**config.mk**
```make
export PLATFORM = ihp-sg13g2
export DESIGN_NAME = id_stage_pipe_flat
export DESIGN_NICKNAME = d
export VERILOG_FILES = /design/src/rtl/id_stage_pipe_if.sv /design/src/rtl/id_stage_pipe.sv /design/src/flat_wrapper.sv
export SDC_FILE = /design/constraint.sdc
export NUM_CORES = 1
export LEC_CHECK = 0
export ABC_AREA = 1
export BUFFER_PORTS_ARGS = -buffer_cell sg13g2_buf_2
export CAP_MARGIN = 10
export CORE_MARGIN = 20
export CORE_UTILIZATION = 40
export DETAILED_ROUTE_END_ITERATION = 8
export GPL_TIMING_DRIVEN = 0
export MAX_ROUTING_LAYER = Metal4
export PLACE_DENSITY = 0.7
export SETUP_SLACK_MARGIN = 0.2
export SYNTH_ARGS = -nofsm -noshare
export SYNTH_HDL_FRONTEND = slang
export SYNTH_SLANG_ARGS = --single-unit
```
**constraint.sdc**
```tcl
create_clock -name clk -period 2.05 [get_ports clk]
set_input_delay 0.41 -clock clk [delete_from_list [all_inputs] [get_ports clk]]
set_output_delay 0.41 -clock clk [all_outputs]
set_load 0.1 [all_outputs]
```
**src/rtl/id_stage_pipe_if.sv**
```systemverilog
// id_stage_pipe_if: IF -> ID -> EXE handshake and ID/EX bundle for id_stage_pipe.
//   master : the decode stage (consumes instr/stall/flush, drives stall_out and
//            the ID/EX register outputs plus branch redirect).
//   slave  : the surrounding pipeline (IF/EXE side).
// Signals:
//   in_valid, instr        IF-presented instruction
//   stall_in, flush_in     EXE back-pressure / pipeline kill
//   stall_out              IF must hold instr
//   out_*                  ID/EX pipeline register contents
//   br_taken, br_off       registered branch redirect
interface id_stage_pipe_if #(
    parameter int unsigned INSTR_W = 16,
    parameter int unsigned DATA_W  = 24,
    parameter int unsigned RA_W    = 4
);
    logic               in_valid;
    logic [INSTR_W-1:0] instr;
    logic               stall_in;
    logic               flush_in;
    logic               stall_out;
    logic               out_valid;
    logic [3:0]         out_cmd;
    logic [DATA_W-1:0]  out_val1;
    logic [DATA_W-1:0]  out_val2;
    logic [RA_W-1:0]    out_dest;
    logic               out_wb_en;
    logic               out_mem_r_en;
    logic               out_mem_w_en;
    logic [DATA_W-1:0]  out_st_data;
    logic               br_taken;
    logic [DATA_W-1:0]  br_off;

    modport master (
        input  in_valid, instr, stall_in, flush_in,
        output stall_out, out_valid, out_cmd, out_val1, out_val2, out_dest,
               out_wb_en, out_mem_r_en, out_mem_w_en, out_st_data,
               br_taken, br_off
    );

    modport slave (
        output in_valid, instr, stall_in, flush_in,
        input  stall_out, out_valid, out_cmd, out_val1, out_val2, out_dest,
               out_wb_en, out_mem_r_en, out_mem_w_en, out_st_data,
               br_taken, br_off
    );
endinterface

```
**src/rtl/id_stage_pipe.sv**
```systemverilog
// id_stage_pipe: registered instruction decode stage with ID/EX register,
// load-use hazard bubble, Z-flag branch resolution and post-branch kill slot.
// Ports:
//   clk, rst_n              clock, asynchronous active-low reset
//   bus (master)            IF/EXE handshake and ID/EX outputs (id_stage_pipe_if)
//   flag_z                  current Z flag
//   ex_dest, ex_mem_r_en    destination / load flag of the instruction in EXE
//   rf_raddr1/2             register-file read addresses (combinational)
//   rf_rdata1/2             register-file read data (same cycle)
// Optional build macro WB_BYPASS_EN adds wb_en/wb_dest/wb_data: a write-back
// whose destination matches a read address overrides that rf_rdata.
// Operand mapping not fixed by the ISA table:
//   MOVR: val2 = reg[7:4] via port 2
//   LDR : val1 = reg[7:4] (address), val2 = 0
//   STR : val1 = reg[7:4] (address), store data = reg[11:8] via port 2
//   Unused read ports idle on LINK_REG.
module id_stage_pipe #(
    parameter int unsigned     INSTR_W  = 16,
    parameter int unsigned     DATA_W   = 24,
    parameter int unsigned     RA_W     = 4,
    parameter int unsigned     IMM_W    = 8,
    parameter int unsigned     BR_W     = 12,
    parameter logic [RA_W-1:0] LINK_REG = RA_W'(4'hF)
) (
    input  logic              clk,
    input  logic              rst_n,
    id_stage_pipe_if.master   bus,
    input  logic              flag_z,
    input  logic [RA_W-1:0]   ex_dest,
    input  logic              ex_mem_r_en,
    output logic [RA_W-1:0]   rf_raddr1,
    output logic [RA_W-1:0]   rf_raddr2,
    input  logic [DATA_W-1:0] rf_rdata1,
    input  logic [DATA_W-1:0] rf_rdata2
`ifdef WB_BYPASS_EN
    ,
    input  logic              wb_en,
    input  logic [RA_W-1:0]   wb_dest,
    input  logic [DATA_W-1:0] wb_data
`endif
);

    if (DATA_W < IMM_W || DATA_W < BR_W || INSTR_W < 3 * RA_W + 4) begin : g_param_err
        $error("id_stage_pipe: DATA_W must cover IMM_W/BR_W and INSTR_W must hold opcode + 3 register fields");
    end

    localparam logic [1:0] ST_RUN    = 2'd0;
    localparam logic [1:0] ST_BUBBLE = 2'd1;
    localparam logic [1:0] ST_KILL   = 2'd2;

    localparam logic [1:0] V2_ZERO = 2'd0;
    localparam logic [1:0] V2_REG  = 2'd1;
    localparam logic [1:0] V2_IMM  = 2'd2;
    localparam logic [1:0] V2_BR   = 2'd3;

    // Decode
    logic [3:0]        op;
    logic [RA_W-1:0]   f_dst, f_s1, f_s2;
    logic [3:0]        dec_cmd;
    logic              use1, use2, v1_reg, st_sel;
    logic [1:0]        v2_sel;
    logic              dec_wb, dec_mr, dec_mw, is_br, br_cond;
    logic [DATA_W-1:0] sext_imm, sext_br, rdata1, rdata2;
    logic [DATA_W-1:0] dec_val1, dec_val2, dec_st;
    logic              hazard, taken;

    assign op       = bus.instr[INSTR_W-1 -: 4];
    assign f_dst    = bus.instr[3*RA_W-1 -: RA_W];
    assign f_s1     = bus.instr[2*RA_W-1 -: RA_W];
    assign f_s2     = bus.instr[RA_W-1:0];
    assign sext_imm = DATA_W'($signed(bus.instr[IMM_W-1:0]));
    assign sext_br  = DATA_W'($signed(bus.instr[BR_W-1:0]));

    always_comb begin
        dec_cmd   = op;
        rf_raddr1 = LINK_REG;
        rf_raddr2 = LINK_REG;
        use1      = 1'b0;
        use2      = 1'b0;
        v1_reg    = 1'b0;
        v2_sel    = V2_ZERO;
        st_sel    = 1'b0;
        dec_wb    = 1'b0;
        dec_mr    = 1'b0;
        dec_mw    = 1'b0;
        is_br     = 1'b0;
        br_cond   = 1'b0;
        case (op)
            4'h0: dec_cmd = 4'h0;
            4'h1, 4'h2, 4'h3, 4'h4: begin
                rf_raddr1 = f_s1;  use1 = 1'b1; v1_reg = 1'b1;
                rf_raddr2 = f_s2;  use2 = 1'b1; v2_sel = V2_REG;
                dec_wb    = 1'b1;
            end
            4'h5: begin
                v2_sel = V2_IMM;
                dec_wb = 1'b1;
            end
            4'h6: begin
                rf_raddr2 = f_s1;  use2 = 1'b1; v2_sel = V2_REG;
                dec_wb    = 1'b1;
            end
            4'h7: begin
                rf_raddr1 = f_dst; use1 = 1'b1; v1_reg = 1'b1;
                rf_raddr2 = f_s1;  use2 = 1'b1; v2_sel = V2_REG;
            end
            4'h8: begin
                rf_raddr1 = f_s1;  use1 = 1'b1; v1_reg = 1'b1;
                dec_mr    = 1'b1;
                dec_wb    = 1'b1;
            end
            4'h9: begin
                rf_raddr1 = f_s1;  use1 = 1'b1; v1_reg = 1'b1;
                rf_raddr2 = f_dst; use2 = 1'b1; st_sel = 1'b1;
                dec_mw    = 1'b1;
            end
            4'hA: begin is_br = 1'b1; br_cond = 1'b1;    v2_sel = V2_BR; end
            4'hB: begin is_br = 1'b1; br_cond = flag_z;  v2_sel = V2_BR; end
            4'hC: begin is_br = 1'b1; br_cond = !flag_z; v2_sel = V2_BR; end
            default: dec_cmd = 4'h0;
        endcase
    end

    always_comb begin
        rdata1 = rf_rdata1;
        rdata2 = rf_rdata2;
`ifdef WB_BYPASS_EN
        if (wb_en && wb_dest == rf_raddr1) rdata1 = wb_data;
        if (wb_en && wb_dest == rf_raddr2) rdata2 = wb_data;
`endif
    end

    always_comb begin
        dec_val1 = v1_reg ? rdata1 : '0;
        dec_st   = st_sel ? rdata2 : '0;
        case (v2_sel)
            V2_REG:  dec_val2 = rdata2;
            V2_IMM:  dec_val2 = sext_imm;
            V2_BR:   dec_val2 = sext_br;
            default: dec_val2 = '0;
        endcase
    end

    // Only registers the opcode actually reads can create a load-use hazard.
    assign hazard = bus.in_valid && ex_mem_r_en &&
                    ((use1 && ex_dest == rf_raddr1) || (use2 && ex_dest == rf_raddr2));
    assign taken  = is_br && br_cond;

    // ID/EX register and FSM
    logic [1:0]        state_q, state_d;
    logic              out_valid_q, out_valid_d;
    logic [3:0]        out_cmd_q, out_cmd_d;
    logic [DATA_W-1:0] out_val1_q, out_val1_d, out_val2_q, out_val2_d;
    logic [RA_W-1:0]   out_dest_q, out_dest_d;
    logic              out_wb_en_q, out_wb_en_d;
    logic              out_mem_r_en_q, out_mem_r_en_d;
    logic              out_mem_w_en_q, out_mem_w_en_d;
    logic [DATA_W-1:0] out_st_data_q, out_st_data_d;
    logic              br_taken_q, br_taken_d;
    logic [DATA_W-1:0] br_off_q, br_off_d;
    logic              stall_out_c, load, clear;

    always_comb begin
        state_d        = state_q;
        out_valid_d    = out_valid_q;
        out_cmd_d      = out_cmd_q;
        out_val1_d     = out_val1_q;
        out_val2_d     = out_val2_q;
        out_dest_d     = out_dest_q;
        out_wb_en_d    = out_wb_en_q;
        out_mem_r_en_d = out_mem_r_en_q;
        out_mem_w_en_d = out_mem_w_en_q;
        out_st_data_d  = out_st_data_q;
        // br_taken is a pulse: it drops on every edge it is not freshly set,
        // including held (stalled) cycles, so a stall never repeats it.
        br_taken_d     = 1'b0;
        br_off_d       = br_off_q;
        stall_out_c    = 1'b0;
        load           = 1'b0;
        clear          = 1'b0;

        if (bus.flush_in) begin
            clear   = 1'b1;
            state_d = ST_RUN;
        end else if (bus.stall_in) begin
            stall_out_c = 1'b1;
        end else begin
            case (state_q)
                ST_RUN: begin
                    if (hazard) begin
                        stall_out_c = 1'b1;
                        clear       = 1'b1;
                        state_d     = ST_BUBBLE;
                    end else begin
                        load = 1'b1;
                    end
                end
                ST_BUBBLE: load = 1'b1;
                default: begin
                    // ST_KILL: wrong-path slot after a taken branch.
                    clear   = 1'b1;
                    state_d = ST_RUN;
                end
            endcase
        end

        if (load) begin
            state_d = ST_RUN;
            if (bus.in_valid) begin
                out_valid_d    = 1'b1;
                out_cmd_d      = dec_cmd;
                out_val1_d     = dec_val1;
                out_val2_d     = dec_val2;
                out_dest_d     = f_dst;
                out_wb_en_d    = dec_wb;
                out_mem_r_en_d = dec_mr;
                out_mem_w_en_d = dec_mw;
                out_st_data_d  = dec_st;
                if (taken) begin
                    br_taken_d = 1'b1;
                    br_off_d   = sext_br;
                    state_d    = ST_KILL;
                end
            end else begin
                clear = 1'b1;
            end
        end

        if (clear) begin
            out_valid_d    = 1'b0;
            out_cmd_d      = '0;
            out_val1_d     = '0;
            out_val2_d     = '0;
            out_dest_d     = '0;
            out_wb_en_d    = 1'b0;
            out_mem_r_en_d = 1'b0;
            out_mem_w_en_d = 1'b0;
            out_st_data_d  = '0;
        end
    end

    always_ff @(posedge clk or negedge rst_n) begin
        if (!rst_n) begin
            state_q        <= ST_RUN;
            out_valid_q    <= 1'b0;
            out_cmd_q      <= '0;
            out_val1_q     <= '0;
            out_val2_q     <= '0;
            out_dest_q     <= '0;
            out_wb_en_q    <= 1'b0;
            out_mem_r_en_q <= 1'b0;
            out_mem_w_en_q <= 1'b0;
            out_st_data_q  <= '0;
            br_taken_q     <= 1'b0;
            br_off_q       <= '0;
        end else begin
            state_q        <= state_d;
            out_valid_q    <= out_valid_d;
            out_cmd_q      <= out_cmd_d;
            out_val1_q     <= out_val1_d;
            out_val2_q     <= out_val2_d;
            out_dest_q     <= out_dest_d;
            out_wb_en_q    <= out_wb_en_d;
            out_mem_r_en_q <= out_mem_r_en_d;
            out_mem_w_en_q <= out_mem_w_en_d;
            out_st_data_q  <= out_st_data_d;
            br_taken_q     <= br_taken_d;
            br_off_q       <= br_off_d;
        end
    end

    assign bus.stall_out    = stall_out_c;
    assign bus.out_valid    = out_valid_q;
    assign bus.out_cmd      = out_cmd_q;
    assign bus.out_val1     = out_val1_q;
    assign bus.out_val2     = out_val2_q;
    assign bus.out_dest     = out_dest_q;
    assign bus.out_wb_en    = out_wb_en_q;
    assign bus.out_mem_r_en = out_mem_r_en_q;
    assign bus.out_mem_w_en = out_mem_w_en_q;
    assign bus.out_st_data  = out_st_data_q;
    assign bus.br_taken     = br_taken_q;
    assign bus.br_off       = br_off_q;

endmodule

```
**src/flat_wrapper.sv**
```systemverilog
// flat-port wrapper written by rule: the top's interface ports become plain ports
module id_stage_pipe_flat 
#(
    parameter int unsigned     INSTR_W  = 16,
    parameter int unsigned     DATA_W   = 24,
    parameter int unsigned     RA_W     = 4,
    parameter int unsigned     IMM_W    = 8,
    parameter int unsigned     BR_W     = 12,
    parameter logic [RA_W-1:0] LINK_REG = RA_W'(4'hF)
)
  (clk, rst_n, flag_z, ex_dest, ex_mem_r_en, rf_raddr1, rf_raddr2, rf_rdata1, rf_rdata2, bus_in_valid, bus_instr, bus_stall_in, bus_flush_in, bus_stall_out, bus_out_valid, bus_out_cmd, bus_out_val1, bus_out_val2, bus_out_dest, bus_out_wb_en, bus_out_mem_r_en, bus_out_mem_w_en, bus_out_st_data, bus_br_taken, bus_br_off);
  id_stage_pipe_if #(.INSTR_W(INSTR_W), .DATA_W(DATA_W), .RA_W(RA_W)) bus_i ();
  input  logic clk;
  input  logic rst_n;
  input  logic flag_z;
  input  logic [RA_W-1:0] ex_dest;
  input  logic ex_mem_r_en;
  output logic [RA_W-1:0] rf_raddr1;
  output logic [RA_W-1:0] rf_raddr2;
  input  logic [DATA_W-1:0] rf_rdata1;
  input  logic [DATA_W-1:0] rf_rdata2;
  input wire logic [$bits(bus_i.in_valid)-1:0] bus_in_valid;
  input wire logic [$bits(bus_i.instr)-1:0] bus_instr;
  input wire logic [$bits(bus_i.stall_in)-1:0] bus_stall_in;
  input wire logic [$bits(bus_i.flush_in)-1:0] bus_flush_in;
  output wire logic [$bits(bus_i.stall_out)-1:0] bus_stall_out;
  output wire logic [$bits(bus_i.out_valid)-1:0] bus_out_valid;
  output wire logic [$bits(bus_i.out_cmd)-1:0] bus_out_cmd;
  output wire logic [$bits(bus_i.out_val1)-1:0] bus_out_val1;
  output wire logic [$bits(bus_i.out_val2)-1:0] bus_out_val2;
  output wire logic [$bits(bus_i.out_dest)-1:0] bus_out_dest;
  output wire logic [$bits(bus_i.out_wb_en)-1:0] bus_out_wb_en;
  output wire logic [$bits(bus_i.out_mem_r_en)-1:0] bus_out_mem_r_en;
  output wire logic [$bits(bus_i.out_mem_w_en)-1:0] bus_out_mem_w_en;
  output wire logic [$bits(bus_i.out_st_data)-1:0] bus_out_st_data;
  output wire logic [$bits(bus_i.br_taken)-1:0] bus_br_taken;
  output wire logic [$bits(bus_i.br_off)-1:0] bus_br_off;
  assign bus_i.in_valid = bus_in_valid;
  assign bus_i.instr = bus_instr;
  assign bus_i.stall_in = bus_stall_in;
  assign bus_i.flush_in = bus_flush_in;
  assign bus_stall_out = bus_i.stall_out;
  assign bus_out_valid = bus_i.out_valid;
  assign bus_out_cmd = bus_i.out_cmd;
  assign bus_out_val1 = bus_i.out_val1;
  assign bus_out_val2 = bus_i.out_val2;
  assign bus_out_dest = bus_i.out_dest;
  assign bus_out_wb_en = bus_i.out_wb_en;
  assign bus_out_mem_r_en = bus_i.out_mem_r_en;
  assign bus_out_mem_w_en = bus_i.out_mem_w_en;
  assign bus_out_st_data = bus_i.out_st_data;
  assign bus_br_taken = bus_i.br_taken;
  assign bus_br_off = bus_i.br_off;
  id_stage_pipe #(.INSTR_W(INSTR_W), .DATA_W(DATA_W), .RA_W(RA_W), .IMM_W(IMM_W), .BR_W(BR_W), .LINK_REG(LINK_REG)) u_core (.clk(clk), .rst_n(rst_n), .bus(bus_i), .flag_z(flag_z), .ex_dest(ex_dest), .ex_mem_r_en(ex_mem_r_en), .rf_raddr1(rf_raddr1), .rf_raddr2(rf_raddr2), .rf_rdata1(rf_rdata1), .rf_rdata2(rf_rdata2));
endmodule
```
==> results of run 1 <==
==> metrics by stage <==
| step | area, sq um | worst slack, ns | std cells |
|---|---|---|---|
| global route | 13900 | -0.308 | 923 |
| CTS | 12700 | -0.139 | 884 |
| global placement | 10700 | -0.315 | 738 |
| floorplan | 8920 | -0.807 | 547 |
| finish | 13900 | -0.231 | 923 |
| detailed placement | 11000 | -0.524 | 786 |
==> cell families (layout without fill, tap and decap cells) <==
kind of cell              after synthesis  count (layout)  share of synthesized area
xor gates and xnor gates                4               4                    0.00655
AOI/OAI and AO/OA                     111             111                      0.119
muxes                                   1               1                    0.00205
and+or+nand+nor                       252             252                      0.228
DFF                                    99              99                      0.548
buffers and inverters                  80             456                     0.0975
==> registers in the layout, indices dropped and copies added (netlist names) <==
signal                   flops
u_core.bus.out_valid         1
u_core.bus.out_val2         24
u_core.state_q               2
u_core.bus.out_dest          4
u_core.bus.out_cmd           4
u_core.bus.out_mem_w_en      1
u_core.bus.out_mem_r_en      1
u_core.bus.out_val1         24
u_core.bus.br_off           12
u_core.bus.br_taken          1
u_core.bus.out_st_data      24
u_core.bus.out_wb_en         1
==> tightest hold or removal path, delay by kind of cell <==
kind	cells	cell delay [ns]
buffers and inverters	1	0.06
AND/OR/NAND/NOR	2	0.08
==> where the power goes <==
| group | total, mW | switching, mW | internal, mW |
|---|---|---|---|
| clock network | 1.80 | 0.609 | 1.19 |
| registers | 2.75 | 0.0305 | 2.72 |
| logic | 1.21 | 0.839 | 0.376 |
| total | 5.77 | 1.48 | 4.29 |
==> cell type report <==
type | instances | area (sq um)
sequential | 99 | 4850
multi-input combinational | 368 | 3310
fill | 1042 | 7360
inverter | 33 | 209
timing repair buffer | 346 | 3900
clock inverter | 13 | 70.8
buffer | 47 | 856
clock buffer | 17 | 749
==> synthesized netlist by cell type (3+ instances only) <==
master | n | area, sq um
a21oi_1 | 17 | 154
a221oi_1 | 3 | 43.5
a22oi_1 | 8 | 86.8
buf_1 | 34 | 247
buf_16 | 7 | 318
buf_8 | 4 | 94.3
dfrbpq_1 | 99 | 4850
inv_1 | 31 | 169
nand2_1 | 177 | 1280
nand2_2 | 11 | 120
nand3_1 | 8 | 72.6
nand4_1 | 25 | 272
nor2_1 | 16 | 116
nor2_2 | 5 | 54.4
nor3_1 | 5 | 45.4
o21ai_1 | 80 | 726
xnor2_1 | 4 | 58.1
==> what timing repair did <==
item	4_1_cts	5_1_grt
pin swaps	22	46
setup buffers	68	39
setup endpoints to repair	73	94
gates resized for setup	56	131
==> routing by layer <==
metal,track usage,vias to the layer above,part of all wire
Metal3,0.153,263,0.40
Metal2,0.260,2451,0.53
Metal4,0.00883,0,0.067
Metal1,-,2619,-
Metal5,-,-,0
==> worst paths after layout <==
path | start | endpoint | slack, ns | cells past startpoint
hold / removal | rf_rdata2[0] | u_core.bus.out_st_data[0] | 0.29 | 3
max in group asynchronous | rst_n | u_core.bus.out_val2[10] | 0.48 | 6
setup / recovery | bus_instr[12] | bus_stall_out | -0.23 | 17
setup reg to reg | u_core.state_q[1] | u_core.bus.out_val2[4] | 0.69 | 8
hold reg to reg | u_core.bus.out_dest[0] | u_core.bus.out_dest[0] | 0.29 | 2
min in group asynchronous | rst_n | u_core.bus.out_val1[6] | 0.67 | 3
==> run metrics, run 1 <==
run status=finished, violations left; failing checks=max-fanout violations, negative setup slack; post-route setup TNS=-4.23 ns; post-cts hold buffer count=0; Worst setup EP type=output port; Synth Instances=547; Die Ht=189 microns; Layout Skew=0.00817 ns; Leak Pwr=590 nW; YS warnings=1; Post-layout nets=987; Vias per Instance=5.78; total power=5.77 mW; Final Hold Fails=0; Worst-path clk slew=0.03 ns; ANT cells=0; initial antenna violation count=0; most frequent cells in the layout=buf_2, nand2_1, buf_1; Crit path buffers/inverters=6; Final Max Slew Viols=0; Fmax achieved=438 MHz; Clock Latency Late Sink=0.30 ns; Critical Path RT=1.64 ns; residual DRC count=0; Mean Syn Cell Area=16.2 sq um; grt ovf=0; CTS Buf Count=17; H-Tree Depth=4; Total Wirelength=28900 microns; die extent in x=189 microns; area grow syn2layout=57.4%; Hold Path Class=input port to flip-flop; final setup margin=-0.231 ns; wl on Metal2=15300 microns; Slew @ Worst Pin=0.281 ns; initial core utilization=0.416; share of cells above drive strength 1=0.377; tap cells=0; TritonRoute pass-1 iters=4; MaxCap Viol Count=0; Crit-path slowest cell=buf_8; CTS tree=done; crit path launch type=input port; DR iter-0 viols=360; Crit path max-delay family=simple AND/OR/NAND/NOR gates; core area=0.0213 sq mm; PD cells=414 mW/mm^2; critical path class=input port to output port; vias in the first global route=5310; CP max FO=8; Final Util=0.654; leading cell type in the layout, fill and taps excluded=buf_2; wire length of the first global-routing pass=40400 microns; Max stage delay on crit path=0.15 ns; row count=38; Tcrit/Tclk final=1.11; syn nets=622; Finish-stage setup viols=40; RSZ-0062 raised after global routing=true; CP dominant cell by count=nand2_2; DIE AREA=0.0356 sq mm; ANT nets after route=0; routed vias=5333; Yosys reg bits=99; port bufs=191; minimum clock period=2.28 ns; length of routed Metal3 wiring=11600 microns; sequential area share after synthesis=0.548; CTS Buffer Depth=2; TritonCTS Sinks=99; GPL Wtd Cong=0.707; maximum VDD drop=5990 uV; Most used DFF post-synth=dfrbpq_1; synth unique cells=27; relative slew slack=0.888; gr usage total=0.141; crit path DAT=1.87 ns; WHS=0.286 ns; max-fanout violation count=1; HPWL after DPL=21100 microns; Root Buffer=buf_8; # IOs=193; routed len/inst=31.3 microns; largest net degree at the start of global routing=17; Metal4 WL=1930 microns; CP Cell Sequence=buf_16 -> nor2_2 -> buf_2 -> a21oi_2 -> nand2_2 -> nand3_1 -> buf_8 -> nand3_1 -> nand2_2 -> nor2_2 -> nand2_2 -> nand2_2 -> nand2_2 -> buf_8 -> buf_16 -> o21ai_1 -> buf_8; synthesized cell area=0.00886 sq mm
No activity file was read; power rests on OpenSTA's default activity.
==> run 2: changes to the inputs <==
Settings changed: SETUP_SLACK_MARGIN 0.2 to 0.5.
==> run 2 against run 1 <==
  * The run still ends with max-fanout violations, negative setup slack unresolved
  * Via count up 5.1%
  * Design area up 5.9%
  * Hold slack better by 0.00088 ns
  * Global-route usage up 1.0 points
  * Clock-buffer cell count unchanged
  * Sequential power about the same
==> run metrics, run 2 (synthesis results as in run 1) <==
run status=finished, violations left; failing checks=max-fanout violations, negative setup slack; TritonRoute pass-1 iters=5 (+1); RSZ-0062 raised after global routing=true; core area=0.0213 sq mm (unchanged); routed len/inst=32.4 microns (+3.5%); minimum clock period=2.41 ns (+0.127 ns); CP max FO=6 (-2); crit path launch type=input port; leading cell type in the layout, fill and taps excluded=buf_2; Worst setup EP type=output port; TritonCTS Sinks=99 (unchanged); wire length of the first global-routing pass=43300 microns (+7.1%); grt ovf=0 (unchanged); initial core utilization=0.416 (unchanged); CTS Buf Count=17 (unchanged); Worst-path clk slew=0.03 ns (about the same); Clock Latency Late Sink=0.30 ns (about the same); Worst Setup SP=bus_instr[13]; post-cts hold buffer count=0 (unchanged); CTS tree=done; Non-Filler Instances=957 (+3.7%); MaxCap Viol Count=0 (unchanged); worst flop-to-flop path startpoint=u_core.state_q[0]; flop-to-flop setup slack=0.44 ns (-0.25 ns); Root Buffer=buf_8; tap cells=0 (unchanged); gr usage total=0.152 (+0.0102); final setup margin=-0.358 ns (-0.127 ns); Post-layout nets=1021 (+3.4%); CTS Buffer Depth=2 (unchanged); most frequent cells in the layout=buf_2, nand2_1, buf_1; Leak Pwr=564 nW (-4.4%); relative slew slack=0.891 (+0.00297); Post-Place Cells=786 (unchanged); critical path class=input port to output port; GPL Wtd Cong=0.707 (unchanged); Vias per Instance=5.86 (+1.4%); Finish-stage setup viols=88 (+120%); total power=5.88 mW (+2.0%); routed vias=5606 (+5.1%); ANT cells=0 (unchanged); port bufs=191 (unchanged); PD cells=399 mW/mm^2 (-3.6%); die extent in x=189 microns (unchanged); DR iter-0 viols=397 (+10%); Slew @ Worst Pin=0.274 ns (-0.00745 ns); # IOs=193 (unchanged); HPWL after DPL=21100 microns (unchanged); ANT nets after route=0 (unchanged); Critical Path RT=1.64 ns (about the same); hold depth=2 (-1); Total Wirelength=31000 microns (+7.3%); row count=38 (unchanged); Tcrit/Tclk final=1.17 (+0.0620); DIE AREA=0.0356 sq mm (unchanged); r2r worst-path depth=17 (+9); Fill cells=971 (-6.8%); max-fanout violation count=1 (unchanged); Hold Path Class=flip-flop to flip-flop; Layout Skew=0.00687 ns (-0.00130 ns); Fmax achieved=415 MHz (-5.3%); Die Ht=189 microns (unchanged); vias in the first global route=5598 (+5.4%); Reg-to-Reg End=u_core.bus.out_val1[19]; crit path DAT=2.00 ns (+0.13 ns); maximum VDD drop=11400 uV (+90%); H-Tree Depth=4 (unchanged); share of cells above drive strength 1=0.389 (+0.0117); Hold Crit Endpoint=u_core.bus.out_dest[0]; Final Hold Fails=0 (unchanged); residual DRC count=0 (unchanged); largest net degree at the start of global routing=17 (unchanged); Final Max Slew Viols=0 (unchanged); initial antenna violation count=0 (unchanged); HP Start=u_core.bus.out_dest[0]; area grow syn2layout=66.7%
run 2: cell count changes in the layout (fill, tap and decap cells not counted), sizes merged:
cell	previous run	this run
buf	410	444
run 2: critical path, cell delays in order:
cell      delay (ns)
buf_16          0.06
buf_1           0.07
nand2_1         0.08
nor2_2          0.16
a21oi_2         0.06
nand2_2         0.07
buf_8           0.09
buf_16          0.07
nand2b_2        0.05
xnor2_1         0.15
nor2_2          0.11
nand2_2         0.07
nand2_2         0.05
nand2_2         0.06
buf_8           0.09
buf_16          0.07
o21ai_1         0.13
buf_8           0.15
run 2: power by group:
part	internal [mW]	switching, mW	total [mW]
Clock	1.19	0.612	1.80
Sequential	2.72	0.0323	2.76
Combinational	0.453	0.873	1.33
run 2: final cells by class:
cell class / count / area (sq um) / share of cell area
sequential: 99 / 4850 / 0.328
clock buffer: 17 / 749 / 0.0508
inverter: 33 / 209 / 0.0141
timing repair buffer: 380 / 4590 / 0.311
multi-input combinational: 368 / 3360 / 0.228
clock inverter: 13 / 70.8 / 0.00479
buffer: 47 / 929 / 0.0629
run 2: worst max path at each step:
stage	end	slack [ns]	cells after the start
final	bus_stall_out	-0.36	18
after CTS	bus_stall_out	-0.13	18
after global placement	bus_stall_out	-0.32	17
after global routing	bus_stall_out	-0.43	18
after floorplan	bus_stall_out	-0.81	16
after detailed placement	bus_stall_out	-0.52	18
run 2: what timing repair did:
item,4_1_cts,5_1_grt
pin swaps,53,57
resized for setup,152,86
setup buffers,105,36
setup endpoints to repair,101,108
run 2: layer usage:
metal / GRT usage / wire length (microns) / vias up
Metal2: 0.280 / 16100 / 2626
Metal1: - / - / 2689
Metal4: 0.0164 / 2590 / 0
Metal3: 0.157 / 12300 / 291
Metal5: - / 0 / -
run 2: through the flow:
stage | hold slack [ns] | worst slack [ns] | area [sq um] | TNS (ns) | utilization
4_1_cts | 0.272 | -0.132 | 13800 | -0.135 | 0.648
3_3_place_gp | 0.277 | -0.315 | 10700 | -0.315 | 0.500
2_1_floorplan | 0.290 | -0.807 | 8920 | -0.807 | -
5_1_grt | 0.267 | -0.433 | 14800 | -26.78 | 0.693
6_report | 0.287 | -0.358 | 14800 | -19.75 | 0.693
3_5_place_dp | 0.280 | -0.524 | 11000 | -20.72 | 0.516
==> run 3: changes to the inputs <==
Settings changed: CORE_UTILIZATION 40 to 51, PLACE_DENSITY 0.7 to 0.85, SLEW_MARGIN set to 20.
==> run 3 against run 2 <==
  * The flow still finishes with violations (max-fanout violations, negative setup slack)
  * Critical path type is now input port to flip-flop
  * Total power fell by 15%
  * Critical endpoint is now u_core.state_q[0]
  * Setup slack improved by 0.050 ns
  * Sequential cell count did not move
  * Global-route usage rose by 1.0 points
  * Hold slack got worse by 0.040 ns
  * Combinational power fell by 15%
  * Highest routed layer unchanged
  * Sequential share of layout area rose by 6.0 points
  * Register-to-register slack improved by 0.19 ns
  * Utilization rose by 4.5 points
  * Die area fell by 17%
==> run metrics, run 3 (synthesis results as in run 1) <==
wl on Metal2=13600 microns (-15%); Post-layout nets=930 (-8.9%); Fmax achieved=424 MHz (+2.1%); core area=0.0169 sq mm (-21%); Critical Path RT=2.25 ns (+0.61 ns); HPWL after DPL=20200 microns (-4.3%); Vias per Instance=5.95 (+1.5%); Worst setup EP type=flip-flop; ANT cells=0 (unchanged); Root Buffer=buf_4; CTS Buffer Depth=2 (unchanged); largest net degree at the start of global routing=17 (unchanged); maximum VDD drop=10700 uV (-5.7%); crit path launch type=input port; wire length of the first global-routing pass=37400 microns (-13%); crit path DAT=2.56 ns (+0.56 ns); multi-input logic area=0.00323 sq mm (-4.0%); hold depth=3 (+1); Die Ht=172 microns (-9.0%); Worst-path clk slew=0.04 ns (about the same); Total Wirelength=26300 microns (-15%); CTS Buf Count=17 (unchanged); routed vias=5149 (-8.2%); Leak Pwr=383 nW (-32%); tap cells=0 (unchanged); row count=34 (-11%); GPL Wtd Cong=0.704 (-0.52%); H-Tree Depth=4 (unchanged); TritonCTS Sinks=99 (unchanged); CTS tree=done; TritonRoute pass-1 iters=5 (unchanged); Non-Filler Instances=866 (-9.5%); relative slew slack=0.889 (-0.00213); most frequent cells in the layout=buf_2, nand2_1, buf_1; Slew @ Worst Pin=0.279 ns (+0.00533 ns); r2r worst-path depth=13 (-4); ANT nets after route=0 (unchanged); initial antenna violation count=0 (unchanged); minimum clock period=2.36 ns (-0.0502 ns); DIE AREA=0.0295 sq mm (-17%); port bufs=191 (unchanged); WHS=0.247 ns (-0.0400 ns); post-cts hold buffer count=0 (unchanged); MaxCap Viol Count=0 (unchanged); PD cells=401 mW/mm^2 (+0.57%); area occupied by registers=0.00485 sq mm (unchanged); Post-Place Cells=787 (+0.13%); run status=finished, violations left; Final Hold Fails=0 (unchanged); leading cell type in the layout, fill and taps excluded=buf_2; post-route setup TNS=-0.590 ns (+19.16 ns); Finish-stage setup viols=2 (-98%); initial core utilization=0.524 (+0.108); residual DRC count=0 (unchanged); share of cells above drive strength 1=0.338 (-0.0504); CP max FO=8 (+2); failing checks=max-fanout violations, negative setup slack; vias in the first global route=5054 (-9.7%); gr usage total=0.162 (+0.0100); grt ovf=0 (unchanged); critical path class=input port to flip-flop; die extent in x=172 microns (-9.0%); # IOs=193 (unchanged); Fill cells=747 (-23%); area grow syn2layout=40.8%; Final Max Slew Viols=0 (unchanged); Final Util=0.738 (+0.0447); flop-to-flop setup slack=0.63 ns (+0.19 ns); Clock Latency Late Sink=0.34 ns (+0.04 ns); RSZ-0062 raised after global routing=true; Tcrit/Tclk final=1.15 (-0.0245); DR iter-0 viols=395 (-0.50%); length of routed Metal3 wiring=11100 microns (-9.9%); Hold Path Class=input port to flip-flop; total power=5.00 mW (-15%); final setup margin=-0.308 ns (+0.0502 ns); max-fanout violation count=1 (unchanged); routed len/inst=30.4 microns (-6.3%); Layout Skew=0.00852 ns (+0.00165 ns); Metal4 WL=1570 microns (-39%)
run 3: power by group:
| part | total (mW) | switching (mW) | internal [mW] |
|---|---|---|---|
| clock | 1.12 | 0.513 | 0.609 |
| combinational | 1.13 | 0.813 | 0.315 |
| sequential | 2.75 | 0.0296 | 2.72 |
run 3: path summary, 6_finish.rpt:
kind	from	to
min in group asynchronous	rst_n	u_core.bus.out_val1[5]
min	rf_rdata2[13]	u_core.bus.out_st_data[13]
max in group asynchronous	rst_n	u_core.bus.out_st_data[12]
min reg2reg	u_core.bus.out_val1[7]	u_core.bus.out_val1[7]
max	bus_instr[14]	u_core.state_q[0]
max reg2reg	u_core.state_q[0]	u_core.bus.out_dest[1]
run 3: metrics by stage:
stage                     instance area [sq um]  setup slack (ns)
after global placement                    10700            -0.277
after floorplan                            8920            -0.807
after CTS                                 12200            -0.147
final                                     12500            -0.308
after detailed placement                  11000            -0.521
after global routing                      12500            -0.474
run 3: cell type report:
class | instances | share of cell area
multi-input cells | 368 | 0.259
inverters | 33 | 0.0160
flip-flops and latches | 99 | 0.389
repair buffers | 289 | 0.238
clock buffers | 17 | 0.0314
clock inverters | 13 | 0.00568
plain buffers | 47 | 0.0614
run 3: timing repair:
| item | 4_1_cts | 5_1_grt |
|---|---|---|
| pin swaps | 19 | 31 |
| resized for setup | 64 | 33 |
| endpoints found under the setup margin | 94 | 96 |
| hold endpoints to repair | 0 | 0 |
| cloned | 0 | 0 |
| setup buffers | 38 | 11 |
run 3: layer usage:
metal,up-vias,share of wire,GRT usage
Metal3,265,0.42,0.174
Metal2,2387,0.52,0.301
Metal5,-,0,-
Metal4,0,0.060,0.00657
Metal1,2497,-,-
run 3: worst max-delay path, stage by stage:
cell and delay [ns]:
buf_4 0.09, nand2_2 0.08, nor2_2 0.12, buf_8 0.11
o21ai_1 0.07, nand2b_2 0.13, xnor2_1 0.10, nor2_1 0.09
nand2_1 0.09, nand2_2 0.05, buf_1 0.07, buf_1 0.06
buf_2 0.07, buf_1 0.06, buf_1 0.06, buf_1 0.06
buf_1 0.06, buf_2 0.07, buf_1 0.06, buf_2 0.07
buf_1 0.06, buf_1 0.06, buf_1 0.07, buf_1 0.07
buf_1 0.07, buf_1 0.07, nand4_1 0.09, o21ai_1 0.06
